This run uses the IHP SG13G2 PDK with a modified .lib file. The gates' delay, capacitance and power values were changed, so the results differ from those of the original IHP SG13G2. The other PDK files (.lef, .gds, wire RC) are unchanged.

==> src/rtl/vga_timing_pkg.sv <==
// ----------------------------------------------------------------------------
// vga_timing_pkg
//   Shared definitions for the VGA timing decoder:
//   - reference 640x480@60 mode constants (totals derived from the porches)
//   - measurement counter and coordinate widths
//   - lock FSM state encoding
// ----------------------------------------------------------------------------
package vga_timing_pkg;

    // Horizontal timing of the reference mode, in pixel clocks
    localparam int H_ACTIVE = 640;
    localparam int H_FP     = 16;
    localparam int H_SYNC   = 96;
    localparam int H_BP     = 48;
    localparam int H_TOTAL  = H_ACTIVE + H_FP + H_SYNC + H_BP;   // 800

    // Vertical timing of the reference mode, in lines
    localparam int V_ACTIVE = 480;
    localparam int V_FP     = 10;
    localparam int V_SYNC   = 2;
    localparam int V_BP     = 33;
    localparam int V_TOTAL  = V_ACTIVE + V_FP + V_SYNC + V_BP;   // 525

    // Measurement counters and pixel coordinates
    localparam int CNT_W = 12;
    localparam int PIX_W = 10;

    // Lock state machine
    typedef enum logic [1:0] {
        SEARCH  = 2'd0,
        MEASURE = 2'd1,
        LOCKED  = 2'd2
    } state_t;

endpackage

==> src/rtl/sync_pulse_meter.sv <==
// ----------------------------------------------------------------------------
// sync_pulse_meter
//   Measures one sync pulse stream: the period between successive active
//   edges and the width of the active phase, both in units of count_en.
//
// Ports
//   i_clk       pixel clock
//   i_reset     synchronous active-high reset
//   i_pulse     polarity-normalised sync (1 = active), already registered once
//   i_count_en  counting qualifier (1 for clocks, h active edge for lines)
//   o_period    last measured active-edge to active-edge period
//   o_width     last measured active width
//   o_meas      running measurement including the current cycle; this is the
//               value that o_period/o_width take on the corresponding edge
//   o_act_edge  inactive->active transition this cycle
//   o_end_edge  active->inactive transition this cycle
// ----------------------------------------------------------------------------
module sync_pulse_meter
    import vga_timing_pkg::*;
(
    input  logic             i_clk,
    input  logic             i_reset,
    input  logic             i_pulse,
    input  logic             i_count_en,
    output logic [CNT_W-1:0] o_period,
    output logic [CNT_W-1:0] o_width,
    output logic [CNT_W-1:0] o_meas,
    output logic             o_act_edge,
    output logic             o_end_edge
);

    logic             r_prev;
    logic [CNT_W-1:0] r_cnt;

    // Increment that sticks at all-ones instead of wrapping
    function automatic logic [CNT_W-1:0] sat_inc(input logic [CNT_W-1:0] val,
                                                 input logic             en);
        if (en && (val != {CNT_W{1'b1}})) begin
            return val + 1'b1;
        end
        return val;
    endfunction

    assign o_act_edge = i_pulse & ~r_prev;
    assign o_end_edge = ~i_pulse & r_prev;

    // The counter holds units elapsed before this cycle; adding this cycle's
    // qualifier lets a line that closes on the same cycle as a vsync edge
    // still be counted in the frame it belongs to.
    assign o_meas = sat_inc(r_cnt, i_count_en);

    always_ff @(posedge i_clk) begin
        if (i_reset) begin
            r_prev   <= 1'b0;
            r_cnt    <= '0;
            o_period <= '0;
            o_width  <= '0;
        end else begin
            r_prev <= i_pulse;
            r_cnt  <= o_act_edge ? '0 : o_meas;
            if (o_act_edge) begin
                o_period <= o_meas;
            end
            if (o_end_edge) begin
                o_width <= o_meas;
            end
        end
    end

endmodule

==> src/rtl/vga_timing_decoder.sv <==
// ----------------------------------------------------------------------------
// vga_timing_decoder
//   Receive-side VGA timing checker. Samples h_sync / v_sync / display_en on
//   the pixel clock, measures line and frame timing, compares it against the
//   expected mode and reports lock. Also regenerates per-pixel coordinates
//   aligned two clocks behind display_en, independent of lock.
//
// Ports
//   i_clk          pixel clock
//   i_reset        synchronous active-high reset
//   i_h_sync       horizontal sync (active level H_POL)
//   i_v_sync       vertical sync (active level V_POL)
//   i_display_en   active-video flag
//   o_locked       timing has matched the parameters for LOCK_FRAMES frames
//   o_err          one-cycle pulse on a timing mismatch while locked
//   o_pix_valid    display_en delayed by two clocks
//   o_pix_x        column within the active line, 0 when not valid
//   o_pix_y        active line index within the frame
//   o_line_len     last measured hsync period (clocks)
//   o_hsync_width  last measured hsync active width (clocks)
//   o_frame_lines  last measured vsync period (lines)
//   o_vsync_width  last measured vsync active width (lines)
// ----------------------------------------------------------------------------
module vga_timing_decoder #(
    parameter int H_TOTAL     = vga_timing_pkg::H_TOTAL,
    parameter int H_SYNC_W    = vga_timing_pkg::H_SYNC,
    parameter int V_TOTAL     = vga_timing_pkg::V_TOTAL,
    parameter int V_SYNC_W    = vga_timing_pkg::V_SYNC,
    parameter bit H_POL       = 1'b0,
    parameter bit V_POL       = 1'b0,
    parameter int LOCK_FRAMES = 2
) (
    input  logic        i_clk,
    input  logic        i_reset,
    input  logic        i_h_sync,
    input  logic        i_v_sync,
    input  logic        i_display_en,
    output logic        o_locked,
    output logic        o_err,
    output logic        o_pix_valid,
    output logic [9:0]  o_pix_x,
    output logic [9:0]  o_pix_y,
    output logic [11:0] o_line_len,
    output logic [11:0] o_hsync_width,
    output logic [11:0] o_frame_lines,
    output logic [11:0] o_vsync_width
);

    import vga_timing_pkg::*;

    // Expected values, zero-extended to the counter width
    localparam logic [CNT_W-1:0] EXP_HT      = CNT_W'(H_TOTAL);
    localparam logic [CNT_W-1:0] EXP_HSW     = CNT_W'(H_SYNC_W);
    localparam logic [CNT_W-1:0] EXP_VT      = CNT_W'(V_TOTAL);
    localparam logic [CNT_W-1:0] EXP_VSW     = CNT_W'(V_SYNC_W);
    localparam logic [CNT_W-1:0] EXP_TIMEOUT = CNT_W'(2 * H_TOTAL);
    localparam logic [7:0]       LOCK_CNT    = 8'(LOCK_FRAMES);

    // ---------------- input stage (s1) ----------------
    logic r_hs_s1;
    logic r_vs_s1;
    logic r_de_s1;

    always_ff @(posedge i_clk) begin
        if (i_reset) begin
            // Park the sync registers at their inactive level so that leaving
            // reset does not look like a sync edge.
            r_hs_s1 <= ~H_POL;
            r_vs_s1 <= ~V_POL;
            r_de_s1 <= 1'b0;
        end else begin
            r_hs_s1 <= i_h_sync;
            r_vs_s1 <= i_v_sync;
            r_de_s1 <= i_display_en;
        end
    end

    // Normalised syncs: 1 means active regardless of polarity
    logic w_hs_n;
    logic w_vs_n;

    assign w_hs_n = ~(r_hs_s1 ^ H_POL);
    assign w_vs_n = ~(r_vs_s1 ^ V_POL);

    // ---------------- measurement ----------------
    logic [CNT_W-1:0] w_h_meas;
    logic [CNT_W-1:0] w_v_meas;
    logic             w_h_act;
    logic             w_h_end;
    logic             w_v_act;
    logic             w_v_end;

    sync_pulse_meter u_hmeter (
        .i_clk      (i_clk),
        .i_reset    (i_reset),
        .i_pulse    (w_hs_n),
        .i_count_en (1'b1),
        .o_period   (o_line_len),
        .o_width    (o_hsync_width),
        .o_meas     (w_h_meas),
        .o_act_edge (w_h_act),
        .o_end_edge (w_h_end)
    );

    // Lines are counted by hsync active edges
    sync_pulse_meter u_vmeter (
        .i_clk      (i_clk),
        .i_reset    (i_reset),
        .i_pulse    (w_vs_n),
        .i_count_en (w_h_act),
        .o_period   (o_frame_lines),
        .o_width    (o_vsync_width),
        .o_meas     (w_v_meas),
        .o_act_edge (w_v_act),
        .o_end_edge (w_v_end)
    );

    // ---------------- timing comparison ----------------
    // At a vsync active edge the frame length is the running measurement;
    // the other three figures are the latched ones from earlier in the frame.
    logic w_frame_ok;
    logic w_lock_mismatch;
    logic w_timeout;

    assign w_frame_ok = (o_line_len    == EXP_HT)  &&
                        (o_hsync_width == EXP_HSW) &&
                        (w_v_meas      == EXP_VT)  &&
                        (o_vsync_width == EXP_VSW);

    // While locked each figure is checked on the edge that completes it
    assign w_lock_mismatch = (w_h_act && (w_h_meas != EXP_HT))  ||
                             (w_h_end && (w_h_meas != EXP_HSW)) ||
                             (w_v_act && (w_v_meas != EXP_VT))  ||
                             (w_v_end && (w_v_meas != EXP_VSW));

    // h measurement counts clocks since the last hsync active edge
    assign w_timeout = ~w_h_act && (w_h_meas >= EXP_TIMEOUT);

    // ---------------- lock FSM ----------------
    state_t     r_state;
    logic [7:0] r_match_cnt;
    logic [7:0] w_match_next;

    assign w_match_next = r_match_cnt + 8'd1;

    always_ff @(posedge i_clk) begin
        if (i_reset) begin
            r_state     <= SEARCH;
            r_match_cnt <= '0;
            o_err       <= 1'b0;
            o_locked    <= 1'b0;
        end else begin
            o_err    <= 1'b0;
            // locked follows the state one cycle later, so on a mismatch the
            // err pulse comes first and locked drops on the next cycle
            o_locked <= (r_state == LOCKED);

            if (w_timeout) begin
                r_state     <= SEARCH;
                r_match_cnt <= '0;
            end else begin
                case (r_state)
                    SEARCH: begin
                        if (w_v_act) begin
                            r_state     <= MEASURE;
                            r_match_cnt <= '0;
                        end
                    end
                    MEASURE: begin
                        if (w_v_act) begin
                            if (w_frame_ok) begin
                                r_match_cnt <= w_match_next;
                                if (w_match_next >= LOCK_CNT) begin
                                    r_state <= LOCKED;
                                end
                            end else begin
                                r_match_cnt <= '0;
                            end
                        end
                    end
                    LOCKED: begin
                        if (w_lock_mismatch) begin
                            o_err       <= 1'b1;
                            r_state     <= SEARCH;
                            r_match_cnt <= '0;
                        end
                    end
                    default: begin
                        r_state     <= SEARCH;
                        r_match_cnt <= '0;
                    end
                endcase
            end
        end
    end

    // ---------------- coordinates (s2 / output) ----------------
    always_ff @(posedge i_clk) begin
        if (i_reset) begin
            o_pix_valid <= 1'b0;
            o_pix_x     <= '0;
            o_pix_y     <= '0;
        end else begin
            o_pix_valid <= r_de_s1;

            // First pixel of a run gets 0, following pixels count up
            if (r_de_s1) begin
                o_pix_x <= o_pix_valid ? (o_pix_x + 10'd1) : 10'd0;
            end else begin
                o_pix_x <= '0;
            end

            // Row advances when the delayed DE falls; frame start wins
            if (w_v_act) begin
                o_pix_y <= '0;
            end else if (!r_de_s1 && o_pix_valid) begin
                o_pix_y <= o_pix_y + 10'd1;
            end
        end
    end

endmodule
==> config.mk <==
export PLATFORM = ihp-sg13g2
export DESIGN_NAME = vga_timing_decoder
export DESIGN_NICKNAME = d
export VERILOG_FILES = /design/src/rtl/vga_timing_pkg.sv /design/src/rtl/sync_pulse_meter.sv /design/src/rtl/vga_timing_decoder.sv
export SDC_FILE = /design/constraint.sdc
export NUM_CORES = 1
export LEC_CHECK = 0
export ABC_CLOCK_PERIOD_IN_PS = 4200
export BUFFER_PORTS_ARGS = -buffer_cell sg13g2_buf_2
export CORE_MARGIN = 25
export CORE_UTILIZATION = 35
export DETAILED_ROUTE_END_ITERATION = 8
export LIB_FILES = /design/modified/sg13g2_stdcell_typ_1p20V_25C.lib
export SYNTH_ARGS = -nofsm -noshare
export SYNTH_HDL_FRONTEND = slang
export SYNTH_SLANG_ARGS = --single-unit
==> constraint.sdc <==
create_clock -name i_clk -period 4.2 [get_ports i_clk]
set_clock_uncertainty 0.05 [all_clocks]
set_input_delay 0.21 -clock i_clk [delete_from_list [all_inputs] [get_ports i_clk]]
set_output_delay 0.21 -clock i_clk [all_outputs]
set_load 0.01 [all_outputs]
==> ihp-sg13g2_excerpts/config.mk <==
# Some lines of ihp-sg13g2/config.mk
# A value set with ?= is a default, which the design's own settings replace.
export DONT_USE_CELLS += \
sg13g2_lgcp_1 \
sg13g2_sighold \
sg13g2_slgcp_1 \
sg13g2_dfrbp_2
export CORE_MARGIN ?= 17.5
export PLACE_DENSITY ?= 0.65
export MIN_ROUTING_LAYER    ?= Metal2
export MAX_ROUTING_LAYER    ?= Metal5
==> ihp-sg13g2_excerpts/tech.lef <==
# Some lines of ihp-sg13g2/lef/sg13g2_tech.lef
LAYER Metal2
  TYPE ROUTING ;
  DIRECTION VERTICAL ;
  PITCH 0.48 ;
  WIDTH 0.20 ;
END Metal2
LAYER Metal3
  TYPE ROUTING ;
  DIRECTION HORIZONTAL ;
  PITCH 0.42 ;
  WIDTH 0.20 ;
END Metal3
LAYER Metal4
  TYPE ROUTING ;
  DIRECTION VERTICAL ;
  PITCH 0.48 ;
  WIDTH 0.20 ;
END Metal4
LAYER Metal5
  TYPE ROUTING ;
  DIRECTION HORIZONTAL ;
  PITCH 0.42 ;
  WIDTH 0.20 ;
END Metal5
# Some lines of ihp-sg13g2/lef/sg13g2_stdcell.lef
SITE CoreSite
  CLASS CORE ;
  SIZE 0.48 BY 3.78 ;
END CoreSite
==> ihp-sg13g2_excerpts/setRC.tcl <==
# Some lines of ihp-sg13g2/setRC.tcl
# kohm/um and pF/um, for estimates until the routed wires are extracted.
set_layer_rc -layer Metal2 -resistance 2.53519E-03 -capacitance 1.69121E-04
set_layer_rc -layer Metal3 -resistance 1.54329E-03 -capacitance 1.82832E-04
set_layer_rc -layer Metal4 -resistance 6.31424E-04 -capacitance 1.66454E-04
set_layer_rc -layer Metal5 -resistance 6.84051E-04 -capacitance 8.57431E-05
set_wire_rc -signal -resistance 2.07259E-03 -capacitance 1.73072E-04
set_wire_rc -clock -resistance 2.48603E-03 -capacitance 1.44812E-04
==> ihp-sg13g2_excerpts/modified/cells.lib <==
/* Modified .lib (not the original IHP SG13G2 values) */
/* Excerpt of the modified library that the flow read. Cells: for some kinds of gate, the type with
   the most total area after synthesis of run 1. It also covers part of the worst setup path after
   synthesis of run 1. Some of that path's arcs have their delay table, with only the index points
   near the path's slews and loads. Of an arc's conditions, only those that set its delay on the
   path are kept. The other tables are samples, cut to their first index points. Other cells,
   attributes and tables are omitted. */
/* /design/modified/sg13g2_stdcell_typ_1p20V_25C.lib (modified) */
library (sg13g2_stdcell_typ_1p20V_25C) {
  delay_model : table_lookup;
  capacitive_load_unit (1,pf);
  leakage_power_unit : "1pW";
  time_unit : "1ns";
  voltage_unit : "1V";
  input_threshold_pct_fall : 50;
  input_threshold_pct_rise : 50;
  nom_voltage : 1.2;
  output_threshold_pct_fall : 50;
  output_threshold_pct_rise : 50;
  slew_lower_threshold_pct_fall : 20;
  slew_lower_threshold_pct_rise : 20;
  slew_upper_threshold_pct_fall : 80;
  slew_upper_threshold_pct_rise : 80;
  power_lut_template (POWER_7x7ds1) {
    variable_1 : input_transition_time;
    variable_2 : total_output_net_capacitance;
  }
  lu_table_template (TIMING_DELAY_7x7ds1) {
    variable_1 : input_net_transition;
    variable_2 : total_output_net_capacitance;
  }
  power_lut_template (passive_POWER_7x1ds1) {
    variable_1 : input_transition_time;
  }
  cell (sg13g2_a21oi_1) {
    area : 9.072;
    cell_leakage_power : 107.608;
    pin (Y) {
      direction : "output";
      function : "!((A1*A2)+B1)";
    }
    pin (A1) {
      direction : "input";
      capacitance : 0.00271253;
    }
    pin (A2) {
      direction : "input";
      capacitance : 0.00274454;
    }
    pin (B1) {
      direction : "input";
      capacitance : 0.00259046;
    }
  }
  cell (sg13g2_a221oi_1) {
    area : 14.5152;
    pin (Y) {
      direction : "output";
      function : "!((A1*A2)+(B1*B2)+C1)";
      timing () {
        related_pin : "B2";
        timing_sense : negative_unate;
        timing_type : combinational;
        when : "(A1 * !A2 * B1 * !C1)";
        cell_fall (TIMING_DELAY_7x7ds1) {
          index_1 ("0.0966, 0.174, 0.3294");
          index_2 ("0.001, 0.0234");
          values ( \
            "0.100809, 0.229471", \
            "0.126535, 0.270555", \
            "0.163011, 0.338604" \
          );
        }
      }
    }
    pin (A1) {
      direction : "input";
      capacitance : 0.0026699;
    }
    pin (A2) {
      direction : "input";
      capacitance : 0.00270222;
    }
    pin (B1) {
      direction : "input";
      capacitance : 0.00263208;
    }
    pin (B2) {
      direction : "input";
      capacitance : 0.00271853;
    }
    pin (C1) {
      direction : "input";
      capacitance : 0.00257031;
    }
  }
  cell (sg13g2_and2_1) {
    area : 9.072;
    cell_leakage_power : 141.738;
    pin (X) {
      direction : "output";
      function : "(A*B)";
      timing () {
        related_pin : "A";
        timing_sense : positive_unate;
        timing_type : combinational;
        cell_rise (TIMING_DELAY_7x7ds1) {
          index_1 ("0.0186, 0.0966, 0.174");
          index_2 ("0.001, 0.0234, 0.039");
          values ( \
            "0.0875127, 0.178308, 0.235996", \
            "0.130003, 0.222083, 0.279671", \
            "0.157887, 0.251057, 0.308943" \
          );
        }
      }
    }
    pin (A) {
      direction : "input";
      capacitance : 0.00239001;
    }
    pin (B) {
      direction : "input";
      capacitance : 0.00238395;
    }
  }
  cell (sg13g2_buf_1) {
    area : 7.2576;
    cell_leakage_power : 90.4599;
    pin (X) {
      direction : "output";
      function : "A";
    }
    pin (A) {
      direction : "input";
      capacitance : 0.00237656;
    }
  }
  cell (sg13g2_buf_16) {
    area : 45.36;
    pin (X) {
      direction : "output";
      function : "A";
      timing () {
        related_pin : "A";
        timing_sense : positive_unate;
        timing_type : combinational;
        cell_fall (TIMING_DELAY_7x7ds1) {
          index_1 ("0.0186, 0.0966");
          index_2 ("0.001, 0.3744");
          values ( \
            "0.066279, 0.136038", \
            "0.105165, 0.176282" \
          );
        }
      }
    }
    pin (A) {
      direction : "input";
      capacitance : 0.0179024;
    }
  }
  cell (sg13g2_dfrbpq_1) {
    area : 48.9888;
    cell_leakage_power : 454.359;
    pin (Q) {
      direction : "output";
      function : "IQ";
      timing () {
        related_pin : "CLK";
        timing_sense : non_unate;
        timing_type : rising_edge;
        cell_fall (TIMING_DELAY_7x7ds1) {
          index_1 ("0.0186, 0.0966, 0.174");
          index_2 ("0.001, 0.0234");
          values ( \
            "0.197485, 0.267671", \
            "0.245624, 0.315972", \
            "0.277987, 0.348297" \
          );
        }
      }
    }
    pin (CLK) {
      direction : "input";
      capacitance : 0.00296356;
      internal_power () {
        rise_power (passive_POWER_7x1ds1) {
          index_1 ("0.0186, 0.0966");
          values ( \
            "0.0079537, 0.00767556" \
          );
        }
      }
    }
    pin (D) {
      direction : "input";
      capacitance : 0.00151899;
    }
    pin (RESET_B) {
      direction : "input";
      capacitance : 0.00544273;
    }
    ff (IQ,IQN) {
      clear : "RESET_B'";
      clocked_on : "CLK";
      next_state : "D";
    }
  }
  cell (sg13g2_inv_1) {
    area : 5.4432;
    cell_leakage_power : 63.6332;
    pin (Y) {
      direction : "output";
      function : "!(A)";
      timing () {
        related_pin : "A";
        timing_sense : negative_unate;
        timing_type : combinational;
        cell_rise (TIMING_DELAY_7x7ds1) {
          index_1 ("0.0186, 0.0966");
          index_2 ("0.001, 0.0234, 0.039");
          values ( \
            "0.0337261, 0.139231, 0.210145", \
            "0.0653268, 0.208902, 0.282641" \
          );
        }
      }
    }
    pin (A) {
      direction : "input";
      capacitance : 0.0025807;
    }
  }
  cell (sg13g2_mux2_1) {
    area : 18.144;
    cell_leakage_power : 285.753;
    pin (X) {
      direction : "output";
      function : "(!S*A0)+(S*A1)";
      timing () {
        related_pin : "A0";
        timing_sense : positive_unate;
        timing_type : combinational;
        cell_rise (TIMING_DELAY_7x7ds1) {
          index_1 ("0.0186, 0.0966, 0.174");
          index_2 ("0.001, 0.0234");
          values ( \
            "0.122087, 0.231219", \
            "0.176967, 0.286613", \
            "0.214313, 0.325339" \
          );
        }
      }
    }
    pin (A0) {
      direction : "input";
      capacitance : 0.00344788;
    }
    pin (A1) {
      direction : "input";
      capacitance : 0.00357692;
    }
    pin (S) {
      direction : "input";
      capacitance : 0.00626238;
    }
  }
  cell (sg13g2_nand2_1) {
    area : 7.2576;
    cell_leakage_power : 65.8089;
    pin (Y) {
      direction : "output";
      function : "!(A*B)";
      internal_power () {
        related_pin : "B";
        rise_power (POWER_7x7ds1) {
          index_1 ("0.0186, 0.0966, 0.174");
          index_2 ("0.001, 0.0234, 0.039");
          values ( \
            "0.00130434, 0.001403, 0.00138649", \
            "0.00120234, 0.00131197, 0.00131545", \
            "0.00128013, 0.00127074, 0.00129555" \
          );
        }
      }
    }
    pin (A) {
      direction : "input";
      capacitance : 0.00372285;
    }
    pin (B) {
      direction : "input";
      capacitance : 0.00384177;
    }
  }
  cell (sg13g2_nand4_1) {
    area : 10.8864;
    pin (Y) {
      direction : "output";
      function : "!(A*B*C*D)";
      timing () {
        related_pin : "D";
        timing_sense : negative_unate;
        timing_type : combinational;
        cell_fall (TIMING_DELAY_7x7ds1) {
          index_1 ("0.0186, 0.0966, 0.174");
          index_2 ("0.001, 0.0234");
          values ( \
            "0.0779789, 0.245237", \
            "0.102266, 0.272586", \
            "0.11891, 0.29463" \
          );
        }
      }
    }
    pin (A) {
      direction : "input";
      capacitance : 0.00370363;
    }
    pin (B) {
      direction : "input";
      capacitance : 0.00388334;
    }
    pin (C) {
      direction : "input";
      capacitance : 0.0039075;
    }
    pin (D) {
      direction : "input";
      capacitance : 0.00386915;
    }
  }
  cell (sg13g2_nor2_1) {
    area : 7.2576;
    cell_leakage_power : 76.2896;
    pin (Y) {
      direction : "output";
      function : "!(A+B)";
      internal_power () {
        related_pin : "B";
        rise_power (POWER_7x7ds1) {
          index_1 ("0.0186, 0.0966");
          index_2 ("0.001, 0.0234");
          values ( \
            "0.00165321, 0.00196243", \
            "0.00159147, 0.00177497" \
          );
        }
      }
    }
    pin (A) {
      direction : "input";
      capacitance : 0.00416573;
    }
    pin (B) {
      direction : "input";
      capacitance : 0.00399911;
    }
  }
  cell (sg13g2_nor3_2) {
    area : 16.3296;
    pin (Y) {
      direction : "output";
      function : "!(A+B+C)";
      timing () {
        related_pin : "C";
        timing_sense : negative_unate;
        timing_type : combinational;
        cell_rise (TIMING_DELAY_7x7ds1) {
          index_1 ("0.0186, 0.0966, 0.174");
          index_2 ("0.001, 0.0468");
          values ( \
            "0.044446, 0.243385", \
            "0.0667463, 0.271525", \
            "0.0804395, 0.30091" \
          );
        }
      }
    }
    pin (A) {
      direction : "input";
      capacitance : 0.00789078;
    }
    pin (B) {
      direction : "input";
      capacitance : 0.00787997;
    }
    pin (C) {
      direction : "input";
      capacitance : 0.00763343;
    }
  }
  cell (sg13g2_o21ai_1) {
    area : 9.072;
    cell_leakage_power : 115.242;
    pin (Y) {
      direction : "output";
      function : "!((A1+A2)*B1)";
      timing () {
        related_pin : "A1";
        timing_sense : negative_unate;
        timing_type : combinational;
        cell_rise (TIMING_DELAY_7x7ds1) {
          index_1 ("0.0186, 0.0966");
          index_2 ("0.001, 0.0234, 0.039");
          values ( \
            "0.0949149, 0.31755, 0.469997", \
            "0.135395, 0.363565, 0.516414" \
          );
        }
      }
    }
    pin (A1) {
      direction : "input";
      capacitance : 0.00340527;
    }
    pin (A2) {
      direction : "input";
      capacitance : 0.00337401;
    }
    pin (B1) {
      direction : "input";
      capacitance : 0.00324173;
    }
  }
  cell (sg13g2_or2_1) {
    area : 9.072;
    pin (X) {
      direction : "output";
      function : "(A+B)";
      timing () {
        related_pin : "A";
        timing_sense : positive_unate;
        timing_type : combinational;
        cell_fall (TIMING_DELAY_7x7ds1) {
          index_1 ("0.0186, 0.0966");
          index_2 ("0.001, 0.0234");
          values ( \
            "0.152074, 0.258097", \
            "0.200224, 0.307595" \
          );
        }
      }
    }
    pin (A) {
      direction : "input";
      capacitance : 0.00325875;
    }
    pin (B) {
      direction : "input";
      capacitance : 0.0030322;
    }
  }
  cell (sg13g2_or4_1) {
    area : 14.5152;
    cell_leakage_power : 114.18;
    pin (X) {
      direction : "output";
      function : "(A+B+C+D)";
    }
    pin (A) {
      direction : "input";
      capacitance : 0.00341596;
    }
    pin (B) {
      direction : "input";
      capacitance : 0.00329624;
    }
    pin (C) {
      direction : "input";
      capacitance : 0.00325299;
    }
    pin (D) {
      direction : "input";
      capacitance : 0.00314462;
    }
  }
  cell (sg13g2_tiehi) {
    area : 7.2576;
    cell_leakage_power : 58.6468;
    pin (L_HI) {
      direction : "output";
      function : "1";
    }
  }
  cell (sg13g2_xnor2_1) {
    area : 14.5152;
    cell_leakage_power : 218.139;
    pin (Y) {
      direction : "output";
      function : "!(A^B)";
      timing () {
        related_pin : "B";
        timing_sense : non_unate;
        timing_type : combinational;
        cell_rise (TIMING_DELAY_7x7ds1) {
          index_1 ("0.0186, 0.0966, 0.174");
          index_2 ("0.001, 0.0234");
          values ( \
            "0.0603392, 0.230669", \
            "0.096562, 0.276765", \
            "0.119279, 0.320636" \
          );
        }
      }
    }
    pin (A) {
      direction : "input";
      capacitance : 0.00652128;
    }
    pin (B) {
      direction : "input";
      capacitance : 0.00590244;
    }
  }
}
The following results are with the modified .lib, not the original.
# ---- Cells and area after synthesis of run 1, for the excerpt's cell types
# cell n total_area_um2
set synth_cell_usage {}
lappend synth_cell_usage {dfrbpq_1 110 5388.8}
lappend synth_cell_usage {nor2_1 82 595.1}
lappend synth_cell_usage {nand2_1 77 558.8}
lappend synth_cell_usage {a21oi_1 43 390.1}
lappend synth_cell_usage {xnor2_1 18 261.3}
lappend synth_cell_usage {and2_1 28 254.0}
lappend synth_cell_usage {o21ai_1 24 217.7}
lappend synth_cell_usage {buf_1 20 145.2}
lappend synth_cell_usage {a221oi_1 9 130.6}
lappend synth_cell_usage {inv_1 20 108.9}
lappend synth_cell_usage {nand4_1 8 87.1}
lappend synth_cell_usage {or4_1 6 87.1}
lappend synth_cell_usage {mux2_1 3 54.4}
lappend synth_cell_usage {buf_16 1 45.4}
lappend synth_cell_usage {or2_1 5 45.4}
lappend synth_cell_usage {nor3_2 2 32.7}
lappend synth_cell_usage {tiehi 1 7.3}
lappend synth_cell_usage {{types not in the excerpt (18)} 119 1295.3}
lappend synth_cell_usage {{all cells} 576 9705.0}

# ---- Worst setup path after synthesis of run 1, arc by arc
# No wires, ideal clock.
dict set report synth_launch {
  path_kind {flip-flop to flip-flop}
  launch_clock_arrival_ns 0.0000
}
# cell arc edge_in_out input_slew_ns fanout load_pF cell_delay_ns
set synth_arcs {}
lappend synth_arcs {dfrbpq_1 CLK->Q rise->fall 0.0000 1 0.0176 0.2380}
lappend synth_arcs {buf_16 A->X fall->fall 0.0795 6 0.0257 0.1013}
lappend synth_arcs {or2_1 A->X fall->fall 0.0240 1 0.0037 0.1683}
lappend synth_arcs {buf_4 A->X fall->fall 0.0495 5 0.0213 0.0960}
lappend synth_arcs {xnor2_1 B->Y fall->rise 0.0337 1 0.0040 0.0906}
lappend synth_arcs {nand4_1 D->Y rise->fall 0.0857 2 0.0067 0.1422}
lappend synth_arcs {or4_1 A->X fall->fall 0.1112 1 0.0037 0.3717}
lappend synth_arcs {buf_4 A->X fall->fall 0.0730 7 0.0314 0.1153}
lappend synth_arcs {nor3_2 C->Y fall->rise 0.0420 9 0.0315 0.1846}
lappend synth_arcs {a221oi_1 B2->Y rise->fall 0.2213 1 0.0027 0.1490}
lappend synth_arcs {a221oi_1 A2->Y fall->rise 0.1006 1 0.0015 0.1947}
dict set report synth_capture {
  arrival_ns 1.8517
  t_required_ns 3.9619
  setup_slack_ns 2.1103
}

The following results are with the modified .lib, not the original.
==> impl_metrics.xml, run 1 <==
<?xml version="1.0" encoding="UTF-8"?>
<metrics>
  <group name="logic_synthesis">
    <metric name="yosysWarnings" unit="">1</metric>
    <metric name="postSynthRegisterBits" unit="">110</metric>
    <metric name="syn_avg_cell_area" unit="um^2">16.85</metric>
    <metric name="netlist.top_cell.by_area" unit="">sg13g2_dfrbpq_1</metric>
    <metric name="post_synth_xor_area_fraction" unit="%">4.487</metric>
    <metric name="seq_area_frac_synth" unit="%">55.53</metric>
    <metric name="post-synth-top-area-fraction" unit="%">55.53</metric>
    <metric name="synth_comb_area_leader" unit="">simple AND/OR/NAND/NOR gates</metric>
    <metric name="synth.cells.most_frequent" unit="">sg13g2_dfrbpq_1, sg13g2_nor2_1, sg13g2_nand2_1</metric>
    <metric name="postSynthCellCount" unit="">576</metric>
    <metric name="synth_top_flop_cell" unit="">sg13g2_dfrbpq_1</metric>
    <metric name="synth.area.mux_share" unit="%">0.5609</metric>
    <metric name="netlist_area" unit="um^2">9705</metric>
    <metric name="synth_cell_type_count" unit="">35</metric>
    <metric name="post_synth_and_or_nand_nor_area_fraction" unit="%">25.46</metric>
    <metric name="top_area_cells_in_the_synthesized_netlist" unit="">sg13g2_dfrbpq_1, sg13g2_nor2_1, sg13g2_nand2_1</metric>
    <metric name="synth-compound-area-share" unit="%">9.084</metric>
    <metric name="post-synth-top-count-cell" unit="">sg13g2_dfrbpq_1</metric>
  </group>
  <group name="critical_path">
    <metric name="cp_data_arrival_time" unit="ns">2.65</metric>
    <metric name="worst-path-stages" unit="">8</metric>
    <metric name="cp_slowest_cell" unit="">sg13g2_or4_1</metric>
    <metric name="crit_path_frequent_cell" unit="">sg13g2_a221oi_1</metric>
    <metric name="required_time_at_the_endpoint_of_the_critical_path" unit="ns">4.27</metric>
    <metric name="worst_path_dominant_cell_family" unit="">simple AND/OR/NAND/NOR gates</metric>
    <metric name="critPathCaptureType" unit="">register</metric>
    <metric name="reg2reg_launch_point" unit="">r_hs_s1$_SDFF_PP1_</metric>
    <metric name="timing.setup.critical_path_class" unit="">register to register</metric>
    <metric name="startpoint_type" unit="">register</metric>
    <metric name="critical_path_buf_inv_count" unit="">1</metric>
    <metric name="cp_max_fo" unit="">7</metric>
    <metric name="cell_by_cell_listing_of_the_critical_path" unit="">or2_1, xnor2_1, nand4_1, or4_1, nor3_2, buf_1, a221oi_1, a221oi_1</metric>
    <metric name="r2r.worst_path.cells" unit="">8</metric>
    <metric name="rrSetupSlack" unit="ns">1.62</metric>
    <metric name="r2r_end" unit="">r_match_cnt[5]$_SDFFE_PP0P_</metric>
    <metric name="critPathMaxStageDelay" unit="ns">0.58</metric>
  </group>
  <group name="die">
    <metric name="die_h" unit="um">216.5</metric>
    <metric name="fp.dieW" unit="um">216.5</metric>
    <metric name="boundaryPins" unit="">76</metric>
    <metric name="floorplan.rows" unit="">43</metric>
    <metric name="initial_utilization" unit="%">35.95</metric>
    <metric name="n_tap_cell" unit="">0</metric>
    <metric name="core_region_area" unit="um^2">26990</metric>
    <metric name="die_area" unit="um^2">46880</metric>
  </group>
  <group name="global_routing">
    <metric name="grt_max_degree" unit="">17</metric>
    <metric name="grt_util_all_layers" unit="%">5.477</metric>
    <metric name="grt_antenna_before_repair" unit="">0</metric>
    <metric name="grt_remaining_overflow" unit="">0</metric>
    <metric name="grt_pass1_vias" unit="">4455</metric>
    <metric name="grt_pass1_wl" unit="mm">29.62</metric>
  </group>
  <group name="cts">
    <metric name="cts_made_buffers" unit="">17</metric>
    <metric name="cts_buffer_depth" unit="">2</metric>
    <metric name="tritoncts_num_sinks" unit="">110</metric>
    <metric name="ctsRootBufferMaster" unit="">sg13g2_buf_8</metric>
    <metric name="cts-resized-gates" unit="">0</metric>
    <metric name="path_clk_slew" unit="ns">0.03</metric>
    <metric name="clock_tree_from_tritoncts" unit="">done</metric>
    <metric name="clk_latency" unit="ns">0.33</metric>
    <metric name="clock_tree.htree_level_count" unit="">4</metric>
  </group>
  <group name="sta">
    <metric name="achievable-frequency" unit="MHz">387.4</metric>
    <metric name="rsz_0062_raised_after_global_routing" unit="">false</metric>
    <metric name="final-setup-viol-count" unit="">0</metric>
    <metric name="fin_setup_tns" unit="ns">0</metric>
    <metric name="max_fanout_violation_count" unit="">1</metric>
    <metric name="worstMarginPinSlew" unit="ns">0.4014</metric>
    <metric name="layout_min_cycle_time" unit="ns">2.582</metric>
    <metric name="maxSlewViolCount" unit="">0</metric>
    <metric name="slew_headroom" unit="%">83.99</metric>
    <metric name="hold_viol_final" unit="">0</metric>
    <metric name="portion_of_the_clock_cycle_consumed_by_the_worst_path_in_the_final_layout" unit="%">61.47</metric>
  </group>
  <group name="layout">
    <metric name="multi_input_comb_area" unit="um^2">3843</metric>
    <metric name="antenna-diode-count" unit="">0</metric>
    <metric name="post_route_cells_drive_above_1_share" unit="%">12.79</metric>
    <metric name="stdcell_count" unit="">774</metric>
    <metric name="register_area" unit="um^2">5389</metric>
    <metric name="fillCellCount" unit="">1643</metric>
    <metric name="final_net_count" unit="">779</metric>
    <metric name="syn2layout_area_growth" unit="%">21.84</metric>
  </group>
  <group name="min_path">
    <metric name="hold_path.startpoint" unit="">i_v_sync</metric>
    <metric name="worstHoldEndpoint" unit="">r_vs_s1$_SDFF_PP1_</metric>
    <metric name="holdPathStages" unit="">2</metric>
    <metric name="worst_hold_path_type" unit="">input pin to register</metric>
  </group>
  <group name="route">
    <metric name="via_density" unit="">5.517</metric>
    <metric name="metal3RoutedLength" unit="mm">8.949</metric>
    <metric name="drt_wl_cell" unit="um">24.28</metric>
    <metric name="total_number_of_vias" unit="">4270</metric>
    <metric name="drt_drc_violations_left" unit="">0</metric>
    <metric name="drt-metal2-wl" unit="mm">9.311</metric>
    <metric name="dr_wl_metal4" unit="um">501</metric>
    <metric name="routed_wirelength" unit="mm">18.79</metric>
    <metric name="drt_first_iter_violations" unit="">161</metric>
    <metric name="final_antenna_net_count" unit="">0</metric>
    <metric name="drt-pass1-iter-count" unit="">4</metric>
  </group>
  <group name="power_and_ir_drop">
    <metric name="power.density_cell_area" unit="nW/um^2">150.2</metric>
    <metric name="power.ir.vdd_worst" unit="mV">3.517</metric>
    <metric name="power_leakage" unit="nW">994.3</metric>
  </group>
  <group name="place">
    <metric name="dpl.cell_count" unit="">752</metric>
    <metric name="place.port_buffers" unit="">75</metric>
    <metric name="post-dp-hpwl" unit="mm">15.11</metric>
    <metric name="globalplace.congestion" unit="">0.5104</metric>
  </group>
  <group name="status">
    <metric name="violations" unit="">fanout limit</metric>
    <metric name="run_status" unit="">finished with violations</metric>
  </group>
  <group name="flow_run">
    <metric name="max_cap_violations" unit="">0</metric>
  </group>
</metrics>
logic make-up after synthesis:
| family | after synthesis |
|---|---|
| DFF | 110 |
| xor gates and xnor gates | 30 |
| buffers and inverters | 54 |
| other | 1 |
| muxes | 3 |
| and+or+nand+nor | 290 |
| AOI/OAI and AO/OA | 88 |
metrics by stage:
stage                     hold slack [ns]  setup WS [ns]  power (mW)  utilization, %  instance area, um^2
after global placement             0.2903          1.780       1.107           40.78                11010
after detailed placement           0.2965          1.626       1.107           40.78                11010
after global routing              0.01242          1.444       1.845           43.80                11820
after CTS                         0.04725          1.604       1.796           43.80                11820
after floorplan                    0.2338          2.110       1.090               -                10500
final                             0.05940          1.618       1.775           43.80                11820
final cells by class:
type | count | area share, %
tie | 110 | 6.752
sequential | 110 | 45.57
inverter | 21 | 0.9821
timing repair buffer | 103 | 7.703
multi-input combinational | 411 | 32.50
clock buffer | 19 | 6.491
routing by layer:
layer | share of wire (%) | GRT usage [%] | vias up
Metal5 | 0.17 | 0 | -
Metal1 | - | - | 2304
Metal2 | 50 | 12.66 | 1889
Metal3 | 48 | 9.500 | 75
Metal4 | 2.7 | 0.05536 | 2
cells in the final DEF (no fill, tap or decap), types with 5 or more instances in the layout:
cell             count
sg13g2_buf_1        25
sg13g2_a21o_1        7
sg13g2_a21oi_1      43
sg13g2_a22oi_1       5
sg13g2_or2_1         5
sg13g2_xnor2_1      18
sg13g2_tiehi       110
sg13g2_nand3_1      15
sg13g2_xor2_1       12
sg13g2_nand4_1       8
sg13g2_nor3_1       19
sg13g2_nor4_1       14
sg13g2_nor2_1       82
sg13g2_nand2b_1     10
sg13g2_o21ai_1      24
sg13g2_or4_1         6
sg13g2_buf_16       16
sg13g2_buf_2        77
sg13g2_a221oi_1      9
sg13g2_and2_1       28
sg13g2_dfrbpq_1    110
sg13g2_inv_1        20
sg13g2_nor2b_1      13
sg13g2_nand2_1      77
power by group:
part | switching (mW) | total, mW | internal (mW)
registers | 0.00778 | 1.04 | 1.03
logic | 0.0489 | 0.0631 | 0.0142
clock network | 0.298 | 0.676 | 0.378
total | 0.354 | 1.78 | 1.42
timing repair:
| action | 4_1_cts | 5_1_grt |
|---|---|---|
| setup buffers | 0 | 0 |
| hold endpoints to repair | 2 | 0 |
| hold buffers | 3 | 0 |
sequential cells by signal, indices dropped and copies added (netlist names):
register / count
u_hmeter.o_period: 12
u_hmeter.o_width: 12
u_hmeter.r_cnt: 12
u_vmeter.o_period: 12
u_vmeter.o_width: 12
u_vmeter.r_cnt: 12
o_pix_x: 10
o_pix_y: 10
r_match_cnt: 8
r_state: 2
o_err: 1
o_locked: 1
o_pix_valid: 1
r_de_s1: 1
r_hs_s1: 1
r_vs_s1: 1
u_hmeter.r_prev: 1
u_vmeter.r_prev: 1
how the worst max path moves through the flow:
stage                     slack, ns          startpoint                           to
after floorplan                2.11  r_hs_s1$_SDFF_PP1_  r_match_cnt[3]$_SDFFE_PP0P_
after global placement         1.78  r_vs_s1$_SDFF_PP1_  r_match_cnt[3]$_SDFFE_PP0P_
after detailed placement       1.63  r_hs_s1$_SDFF_PP1_  r_match_cnt[5]$_SDFFE_PP0P_
after CTS                      1.60  r_hs_s1$_SDFF_PP1_  r_match_cnt[5]$_SDFFE_PP0P_
after global routing           1.44  r_hs_s1$_SDFF_PP1_  r_match_cnt[5]$_SDFFE_PP0P_
final                          1.62  r_hs_s1$_SDFF_PP1_  r_match_cnt[5]$_SDFFE_PP0P_
Note: power is estimated with default switching activity, not from simulation.
==> run 2, diff against run 1 <==
--- a/config.mk
+++ b/config.mk
@@ -5,7 +5,8 @@
 export SDC_FILE = /design/constraint.sdc
 export NUM_CORES = 1
 export LEC_CHECK = 0
-export ABC_CLOCK_PERIOD_IN_PS = 4200
+export ABC_AREA = 1
+export ABC_CLOCK_PERIOD_IN_PS = 2550
 export BUFFER_PORTS_ARGS = -buffer_cell sg13g2_buf_2
 export CORE_MARGIN = 25
 export CORE_UTILIZATION = 35
==> constraint.sdc (replaced) <==
create_clock -name i_clk -period 2.55 [get_ports i_clk]
set_clock_uncertainty 0.05 [all_clocks]
set_input_delay 0.1275 -clock i_clk [delete_from_list [all_inputs] [get_ports i_clk]]
set_output_delay 0.1275 -clock i_clk [all_outputs]
set_load 0.01 [all_outputs]
The following results are with the modified .lib, not the original.
==> impl_metrics.xml, run 2 <==
<?xml version="1.0" encoding="UTF-8"?>
<metrics>
  <group name="power_and_ir_drop">
    <metric name="power.ir.vdd_worst" unit="mV">5.868</metric>
    <metric name="power.sequential.fraction" unit="%">57.6</metric>
    <metric name="power_dissipated_by_switching_net_loads" unit="mW">0.6332</metric>
    <metric name="power.share.combinational" unit="%">5.1</metric>
    <metric name="power_leakage" unit="nW">959.5</metric>
    <metric name="p_clk_share" unit="%">37.3</metric>
    <metric name="power.density_cell_area" unit="nW/um^2">248.2</metric>
    <metric name="intPower" unit="mW">2.380</metric>
    <metric name="power_switching_share" unit="%">21.01</metric>
  </group>
  <group name="route">
    <metric name="via_density" unit="">5.077</metric>
    <metric name="drt_first_iter_violations" unit="">169</metric>
    <metric name="routed_wirelength" unit="mm">18.73</metric>
    <metric name="drt_wl_cell" unit="um">21.80</metric>
    <metric name="final_antenna_net_count" unit="">0</metric>
    <metric name="total_number_of_vias" unit="">4361</metric>
    <metric name="drt_drc_violations_left" unit="">0</metric>
    <metric name="drt-pass1-iter-count" unit="">4</metric>
  </group>
  <group name="global_routing">
    <metric name="grt_remaining_overflow" unit="">0</metric>
    <metric name="grt_max_degree" unit="">17</metric>
    <metric name="grt_pass1_wl" unit="mm">28.50</metric>
    <metric name="grt_util_all_layers" unit="%">5.472</metric>
    <metric name="grt_pass1_vias" unit="">4394</metric>
    <metric name="grt_antenna_before_repair" unit="">0</metric>
  </group>
  <group name="place">
    <metric name="placement.cell_area" unit="um^2">11190</metric>
    <metric name="post-dp-hpwl" unit="mm">14.88</metric>
    <metric name="globalplace.congestion" unit="">0.5003</metric>
    <metric name="dpl.cell_count" unit="">823</metric>
    <metric name="setup_slack_after_placement" unit="ns">0.1452</metric>
    <metric name="place.port_buffers" unit="">75</metric>
  </group>
  <group name="die">
    <metric name="initial_utilization" unit="%">35.78</metric>
    <metric name="fp.dieW" unit="um">215.6</metric>
    <metric name="core_region_area" unit="um^2">26840</metric>
    <metric name="die_area" unit="um^2">46500</metric>
    <metric name="n_tap_cell" unit="">0</metric>
    <metric name="floorplan.rows" unit="">43</metric>
    <metric name="die_h" unit="um">215.6</metric>
    <metric name="boundaryPins" unit="">76</metric>
  </group>
  <group name="layout">
    <metric name="syn2layout_area_growth" unit="%">26.41</metric>
    <metric name="most-common-layout-cells" unit="">sg13g2_tiehi, sg13g2_dfrbpq_1, sg13g2_nand2_1</metric>
    <metric name="post_route_cells_drive_above_1_share" unit="%">16.18</metric>
    <metric name="layout.cells.most_common" unit="">sg13g2_tiehi</metric>
    <metric name="stdcell_count" unit="">859</metric>
    <metric name="fillCellCount" unit="">1646</metric>
    <metric name="final_net_count" unit="">864</metric>
    <metric name="antenna-diode-count" unit="">0</metric>
    <metric name="final_design_area_no_fill" unit="um^2">12140</metric>
  </group>
  <group name="critical_path">
    <metric name="cp_max_fo" unit="">7</metric>
    <metric name="critPathCaptureType" unit="">register</metric>
    <metric name="required_time_at_the_endpoint_of_the_critical_path" unit="ns">2.69</metric>
    <metric name="cell_by_cell_listing_of_the_critical_path" unit="">inv_4, nor2_2, inv_2, nor3_2, nand3_1, nor2_2, nand3_1, nand2_2, nand2_1, nor2_1, nand2_1, nand2_1, nand4_1, buf_2, buf_1, nand3_1, nor2b_1, nor2b_1, nor2b_1</metric>
    <metric name="critical_path_buf_inv_count" unit="">4</metric>
    <metric name="cp_slowest_cell" unit="">sg13g2_dfrbpq_1</metric>
    <metric name="critPathMaxStageDelay" unit="ns">0.29</metric>
    <metric name="cp_data_arrival_time" unit="ns">2.47</metric>
    <metric name="worst_path_dominant_cell_family" unit="">simple AND/OR/NAND/NOR gates</metric>
    <metric name="startpoint_type" unit="">register</metric>
    <metric name="timing.setup.critical_path_class" unit="">register to register</metric>
  </group>
  <group name="logic_synthesis">
    <metric name="syn_avg_cell_area" unit="um^2">15.46</metric>
    <metric name="synth_top_flop_cell" unit="">sg13g2_dfrbpq_1</metric>
    <metric name="netlist.top_cell.by_area" unit="">sg13g2_dfrbpq_1</metric>
    <metric name="post-synth-top-count-cell" unit="">sg13g2_dfrbpq_1</metric>
    <metric name="post-synth-top-area-fraction" unit="%">56.11</metric>
    <metric name="postSynthCellCount" unit="">621</metric>
    <metric name="synth.cells.most_frequent" unit="">sg13g2_dfrbpq_1, sg13g2_nand2_1, sg13g2_nor2_1</metric>
    <metric name="yosysWarnings" unit="">1</metric>
    <metric name="top_area_cells_in_the_synthesized_netlist" unit="">sg13g2_dfrbpq_1, sg13g2_nand2_1, sg13g2_nor2_1</metric>
    <metric name="seq_area_frac_synth" unit="%">56.11</metric>
    <metric name="netlist_area" unit="um^2">9604</metric>
    <metric name="synth_cell_type_count" unit="">30</metric>
    <metric name="postSynthRegisterBits" unit="">110</metric>
  </group>
  <group name="sta">
    <metric name="portion_of_the_clock_cycle_consumed_by_the_worst_path_in_the_final_layout" unit="%">91.33</metric>
    <metric name="hold_viol_final" unit="">0</metric>
    <metric name="setup_ws" unit="ns">0.2211</metric>
    <metric name="layout_min_cycle_time" unit="ns">2.329</metric>
    <metric name="worstMarginPinSlew" unit="ns">0.4041</metric>
    <metric name="fin_setup_tns" unit="ns">0</metric>
    <metric name="maxSlewViolCount" unit="">0</metric>
    <metric name="max_fanout_violation_count" unit="">1</metric>
    <metric name="slew_headroom" unit="%">83.89</metric>
    <metric name="achievable-frequency" unit="MHz">429.4</metric>
    <metric name="final-setup-viol-count" unit="">0</metric>
  </group>
  <group name="cts">
    <metric name="clock_tree_from_tritoncts" unit="">done</metric>
    <metric name="path_clk_slew" unit="ns">0.03</metric>
    <metric name="clk_latency" unit="ns">0.33</metric>
    <metric name="cts_buffer_depth" unit="">2</metric>
    <metric name="cts_made_buffers" unit="">17</metric>
    <metric name="tritoncts_num_sinks" unit="">110</metric>
    <metric name="ctsRootBufferMaster" unit="">sg13g2_buf_8</metric>
    <metric name="clock_tree.htree_level_count" unit="">4</metric>
  </group>
  <group name="status">
    <metric name="violations" unit="">fanout limit</metric>
    <metric name="run_status" unit="">finished with violations</metric>
  </group>
  <group name="min_path">
    <metric name="worst_hold_path_type" unit="">register to register</metric>
  </group>
  <group name="flow_run">
    <metric name="max_cap_violations" unit="">0</metric>
  </group>
</metrics>
[run 2: changes by cell type in the layout (fill, tap and decap cells not counted), moves of 9 or more]
cell,change
sg13g2_a221oi_1,-9
sg13g2_and2_1,-27
sg13g2_buf_1,+18
sg13g2_inv_1,+45
sg13g2_inv_2,+13
sg13g2_nand2_1,+21
sg13g2_nand2_2,+11
sg13g2_nor3_1,+20
sg13g2_o21ai_1,+25
sg13g2_xnor2_1,-10
sg13g2_xor2_1,-11
[run 2: final timing paths]
path,from,to,slack [ns],cells past startpoint
worst max-delay path,u_vmeter.r_cnt[0]$_SDFF_PP0_,r_state[1]$_SDFFE_PP0P_,0.22,19
worst min-delay path,r_hs_s1$_SDFF_PP1_,u_hmeter.r_prev$_SDFF_PP0_,0.31,1
worst max register to register,u_vmeter.r_cnt[0]$_SDFF_PP0_,r_state[1]$_SDFFE_PP0P_,0.22,19
worst min register to register,r_hs_s1$_SDFF_PP1_,u_hmeter.r_prev$_SDFF_PP0_,0.31,1
[run 2: power by group through the flow]
stage	Clock, mW	Sequential, mW	Combinational, mW
after floorplan	0	1.75	0.0989
after global placement	0	1.75	0.149
after detailed placement	0	1.75	0.150
after CTS	1.16	1.73	0.154
after global routing	1.22	1.74	0.179
final	1.12	1.73	0.155
[run 2: final cells by class]
cell class	instances	area, um^2	share of cell area, %
Sequential cell	110	5391	44.40
Multi-Input combinational cell	411	3582	29.50
Timing Repair Buffer	128	1125	9.266
Tie cell	110	798.3	6.576
Clock buffer	19	767.5	6.322
Inverter	81	477.2	3.931
[run 2: timing repair]
action / 4_1_cts / 5_1_grt
setup buffers: 0 / 12
gates resized for setup: 0 / 5
hold buffers: 5 / 0
setup endpoints to repair: 0 / 9
endpoints found under the hold margin: 5 / 0
[run 2: cell families after synthesis]
kind of cell	count (synthesis)	synth area share [%]
AO/OA/AOI/OAI	88	8.351
flip-flops	110	56.11
other	1	0.07557
XOR/XNOR	9	1.360
AND/OR/NAND/NOR	314	27.51
buffers and inverters	99	6.594
[run 2: routing by layer]
| metal | wire (um) | GRT usage (%) | part of all wire [%] | up-vias |
|---|---|---|---|---|
| Metal1 | - | - | - | 2450 |
| Metal2 | 10720 | 14.11 | 57 | 1876 |
| Metal3 | 7736 | 8.400 | 41 | 35 |
| Metal4 | 270 | 0 | 1.4 | 0 |
| Metal5 | 0 | 0 | 0 | - |
[run 2: per-stage QoR]
stage          util [%]  hold WS [ns]  total power, mW
3_3_place_gp      41.69        0.2603            1.900
6_report          45.23        0.3143            3.014
2_1_floorplan         -        0.1763            1.849
4_1_cts           44.86        0.3234            3.046
3_5_place_dp      41.69        0.2614            1.902
5_1_grt           45.23        0.3080            3.132
==> run 3, diff against run 2 <==
--- a/config.mk
+++ b/config.mk
@@ -6,7 +6,7 @@
 export NUM_CORES = 1
 export LEC_CHECK = 0
 export ABC_AREA = 1
-export ABC_CLOCK_PERIOD_IN_PS = 2550
+export ABC_CLOCK_PERIOD_IN_PS = 2330
 export BUFFER_PORTS_ARGS = -buffer_cell sg13g2_buf_2
 export CORE_MARGIN = 25
 export CORE_UTILIZATION = 35
==> constraint.sdc (replaced) <==
create_clock -name i_clk -period 2.33 [get_ports i_clk]
set_clock_uncertainty 0.05 [all_clocks]
set_input_delay 0.1165 -clock i_clk [delete_from_list [all_inputs] [get_ports i_clk]]
set_output_delay 0.1165 -clock i_clk [all_outputs]
set_load 0.01 [all_outputs]
The following results are with the modified .lib, not the original.
==> impl_metrics.xml, run 3 (same netlist as run 2, synthesis figures left out) <==
<?xml version="1.0" encoding="UTF-8"?>
<metrics>
  <group name="cts">
    <metric name="tritoncts_num_sinks" unit="">110</metric>
    <metric name="cts_made_buffers" unit="">17</metric>
    <metric name="clock_tree.htree_level_count" unit="">4</metric>
    <metric name="clock_tree_from_tritoncts" unit="">done</metric>
    <metric name="cts_buffer_depth" unit="">2</metric>
    <metric name="ctsRootBufferMaster" unit="">sg13g2_buf_8</metric>
    <metric name="clk_latency" unit="ns">0.32</metric>
    <metric name="path_clk_slew" unit="ns">0.03</metric>
  </group>
  <group name="sta">
    <metric name="slew_headroom" unit="%">87.11</metric>
    <metric name="achievable-frequency" unit="MHz">456.1</metric>
    <metric name="layout_min_cycle_time" unit="ns">2.192</metric>
    <metric name="hold_viol_final" unit="">0</metric>
    <metric name="worstMarginPinSlew" unit="ns">0.3231</metric>
    <metric name="portion_of_the_clock_cycle_consumed_by_the_worst_path_in_the_final_layout" unit="%">94.09</metric>
    <metric name="maxSlewViolCount" unit="">0</metric>
    <metric name="max_fanout_violation_count" unit="">1</metric>
    <metric name="final-setup-viol-count" unit="">0</metric>
  </group>
  <group name="critical_path">
    <metric name="critPathCaptureType" unit="">register</metric>
    <metric name="reg2reg_launch_point" unit="">u_hmeter.r_cnt[0]$_SDFF_PP0_</metric>
    <metric name="timing.setup.critical_path_class" unit="">register to register</metric>
    <metric name="rrSetupSlack" unit="ns">0.14</metric>
    <metric name="startpoint_type" unit="">register</metric>
    <metric name="critPathMaxStageDelay" unit="ns">0.25</metric>
    <metric name="cp_data_arrival_time" unit="ns">2.29</metric>
    <metric name="required_time_at_the_endpoint_of_the_critical_path" unit="ns">2.43</metric>
    <metric name="cell_by_cell_listing_of_the_critical_path" unit="">nand2_2, nor3_2, nand4_1, buf_4, nor3_2, nand4_1, buf_1, nand2_2, buf_1, nor2_1, nand2_1, nand2_1, nor2b_2, nand4_1, buf_2, buf_1, a21oi_1, nor3_1</metric>
    <metric name="cp_max_fo" unit="">7</metric>
    <metric name="critical_path.startpoint" unit="">u_hmeter.r_cnt[0]$_SDFF_PP0_</metric>
    <metric name="cp_slowest_cell" unit="">sg13g2_dfrbpq_1</metric>
  </group>
  <group name="route">
    <metric name="drt-pass1-iter-count" unit="">4</metric>
    <metric name="routed_wirelength" unit="mm">18.58</metric>
    <metric name="dr_wl_metal4" unit="um">395</metric>
    <metric name="via_density" unit="">5.129</metric>
    <metric name="drt_wl_cell" unit="um">21.55</metric>
    <metric name="total_number_of_vias" unit="">4421</metric>
    <metric name="final_antenna_net_count" unit="">0</metric>
    <metric name="drt_first_iter_violations" unit="">171</metric>
    <metric name="metal3RoutedLength" unit="mm">7.905</metric>
    <metric name="drt_drc_violations_left" unit="">0</metric>
    <metric name="drt-metal2-wl" unit="mm">10.28</metric>
  </group>
  <group name="power_and_ir_drop">
    <metric name="design_power_total" unit="mW">3.307</metric>
    <metric name="power.sequential.fraction" unit="%">57.4</metric>
    <metric name="power_dissipated_by_switching_net_loads" unit="mW">0.7002</metric>
    <metric name="intPower" unit="mW">2.606</metric>
    <metric name="power_switching_share" unit="%">21.17</metric>
    <metric name="power.density_cell_area" unit="nW/um^2">270.5</metric>
    <metric name="power_leakage" unit="nW">956.2</metric>
    <metric name="power.ir.vdd_worst" unit="mV">11.58</metric>
    <metric name="power.share.combinational" unit="%">5.2</metric>
    <metric name="p_clk_share" unit="%">37.4</metric>
  </group>
  <group name="global_routing">
    <metric name="grt_remaining_overflow" unit="">0</metric>
    <metric name="grt_max_degree" unit="">17</metric>
    <metric name="grt_pass1_wl" unit="mm">28.77</metric>
    <metric name="grt_pass1_vias" unit="">4461</metric>
    <metric name="grt_antenna_before_repair" unit="">0</metric>
    <metric name="grt_util_all_layers" unit="%">5.518</metric>
  </group>
  <group name="die">
    <metric name="die_h" unit="um">215.6</metric>
    <metric name="die_area" unit="um^2">46500</metric>
    <metric name="core_region_area" unit="um^2">26840</metric>
    <metric name="fp.dieW" unit="um">215.6</metric>
    <metric name="floorplan.rows" unit="">43</metric>
    <metric name="n_tap_cell" unit="">0</metric>
    <metric name="initial_utilization" unit="%">35.78</metric>
    <metric name="boundaryPins" unit="">76</metric>
  </group>
  <group name="min_path">
    <metric name="worst_hold_path_type" unit="">input pin to register</metric>
    <metric name="hold_path.startpoint" unit="">i_display_en</metric>
  </group>
  <group name="layout">
    <metric name="fillCellCount" unit="">1645</metric>
    <metric name="post_route_cells_drive_above_1_share" unit="%">17.98</metric>
    <metric name="most-common-layout-cells" unit="">sg13g2_tiehi, sg13g2_dfrbpq_1, sg13g2_nand2_1</metric>
    <metric name="register_area" unit="um^2">5398</metric>
    <metric name="antenna-diode-count" unit="">0</metric>
    <metric name="layout.cells.most_common" unit="">sg13g2_tiehi</metric>
    <metric name="final_net_count" unit="">867</metric>
    <metric name="final_design_area_no_fill" unit="um^2">12230</metric>
    <metric name="multi_input_comb_area" unit="um^2">3611</metric>
    <metric name="syn2layout_area_growth" unit="%">27.32</metric>
  </group>
  <group name="status">
    <metric name="run_status" unit="">finished with violations</metric>
    <metric name="violations" unit="">fanout limit</metric>
  </group>
  <group name="place">
    <metric name="place.port_buffers" unit="">75</metric>
    <metric name="post-dp-hpwl" unit="mm">14.88</metric>
    <metric name="placement.cell_area" unit="um^2">11270</metric>
    <metric name="globalplace.congestion" unit="">0.4987</metric>
  </group>
  <group name="flow_run">
    <metric name="max_cap_violations" unit="">0</metric>
  </group>
</metrics>
run 3: final timing paths:
kind / cells past startpoint / endpoint
worst max-delay path: 18 / r_match_cnt[2]$_SDFFE_PP0P_
worst max register to register: 18 / r_match_cnt[2]$_SDFFE_PP0P_
worst min-delay path: 3 / r_de_s1$_SDFF_PP0_
worst min register to register: 1 / u_hmeter.r_prev$_SDFF_PP0_
run 3: power groups by stage:
stage	combinational [mW]	sequential, mW	clock (mW)
2_1_floorplan	0.108	1.92	0
3_3_place_gp	0.166	1.92	0
3_5_place_dp	0.167	1.92	0
4_1_cts	0.171	1.90	1.27
5_1_grt	0.199	1.90	1.34
6_report	0.172	1.90	1.24
run 3: metal layers:
layer	vias to the layer above	share of wire [%]	track usage [%]
Metal1	2463	-	-
Metal2	1900	55	13.83
Metal3	58	43	8.737
Metal4	0	2.1	0.05763
Metal5	-	0	0
run 3: area by class of cell:
cell class	instances	area share (%)
clock buffer	19	6.277
tie	110	6.529
timing repair buffer	131	9.542
multi-input combinational	411	29.53
inverter	81	3.977
sequential	110	44.15
run 3: stage by stage:
step	hold slack (ns)	setup TNS, ns	cells	setup WS (ns)	utilization [%]
finish	0.3132	0	862	0.1377	45.56
CTS	0.2973	0	854	0.03898	45.11
floorplan	0.1653	0	730	0.2932	-
detailed placement	0.2504	0	831	0.06914	42.01
global route	0.2871	-0.02279	862	-0.01733	45.56
global placement	0.2507	0	831	0.1264	42.01
run 3: worst max-delay path, delay by kind of cell, from the launching register on:
family                 cells  cell delay, ns
AND/OR/NAND/NOR           12            1.02
AO/OA/AOI/OAI              1            0.09
flip-flops                 1            0.25
buffers and inverters      5            0.60
run 3: what timing repair did:
action                     4_1_cts  5_1_grt
hold buffers                     4        0
hold endpoints to repair         4        0
setup endpoints to repair        0       13
setup buffers                    0        8
resized for setup                0       18
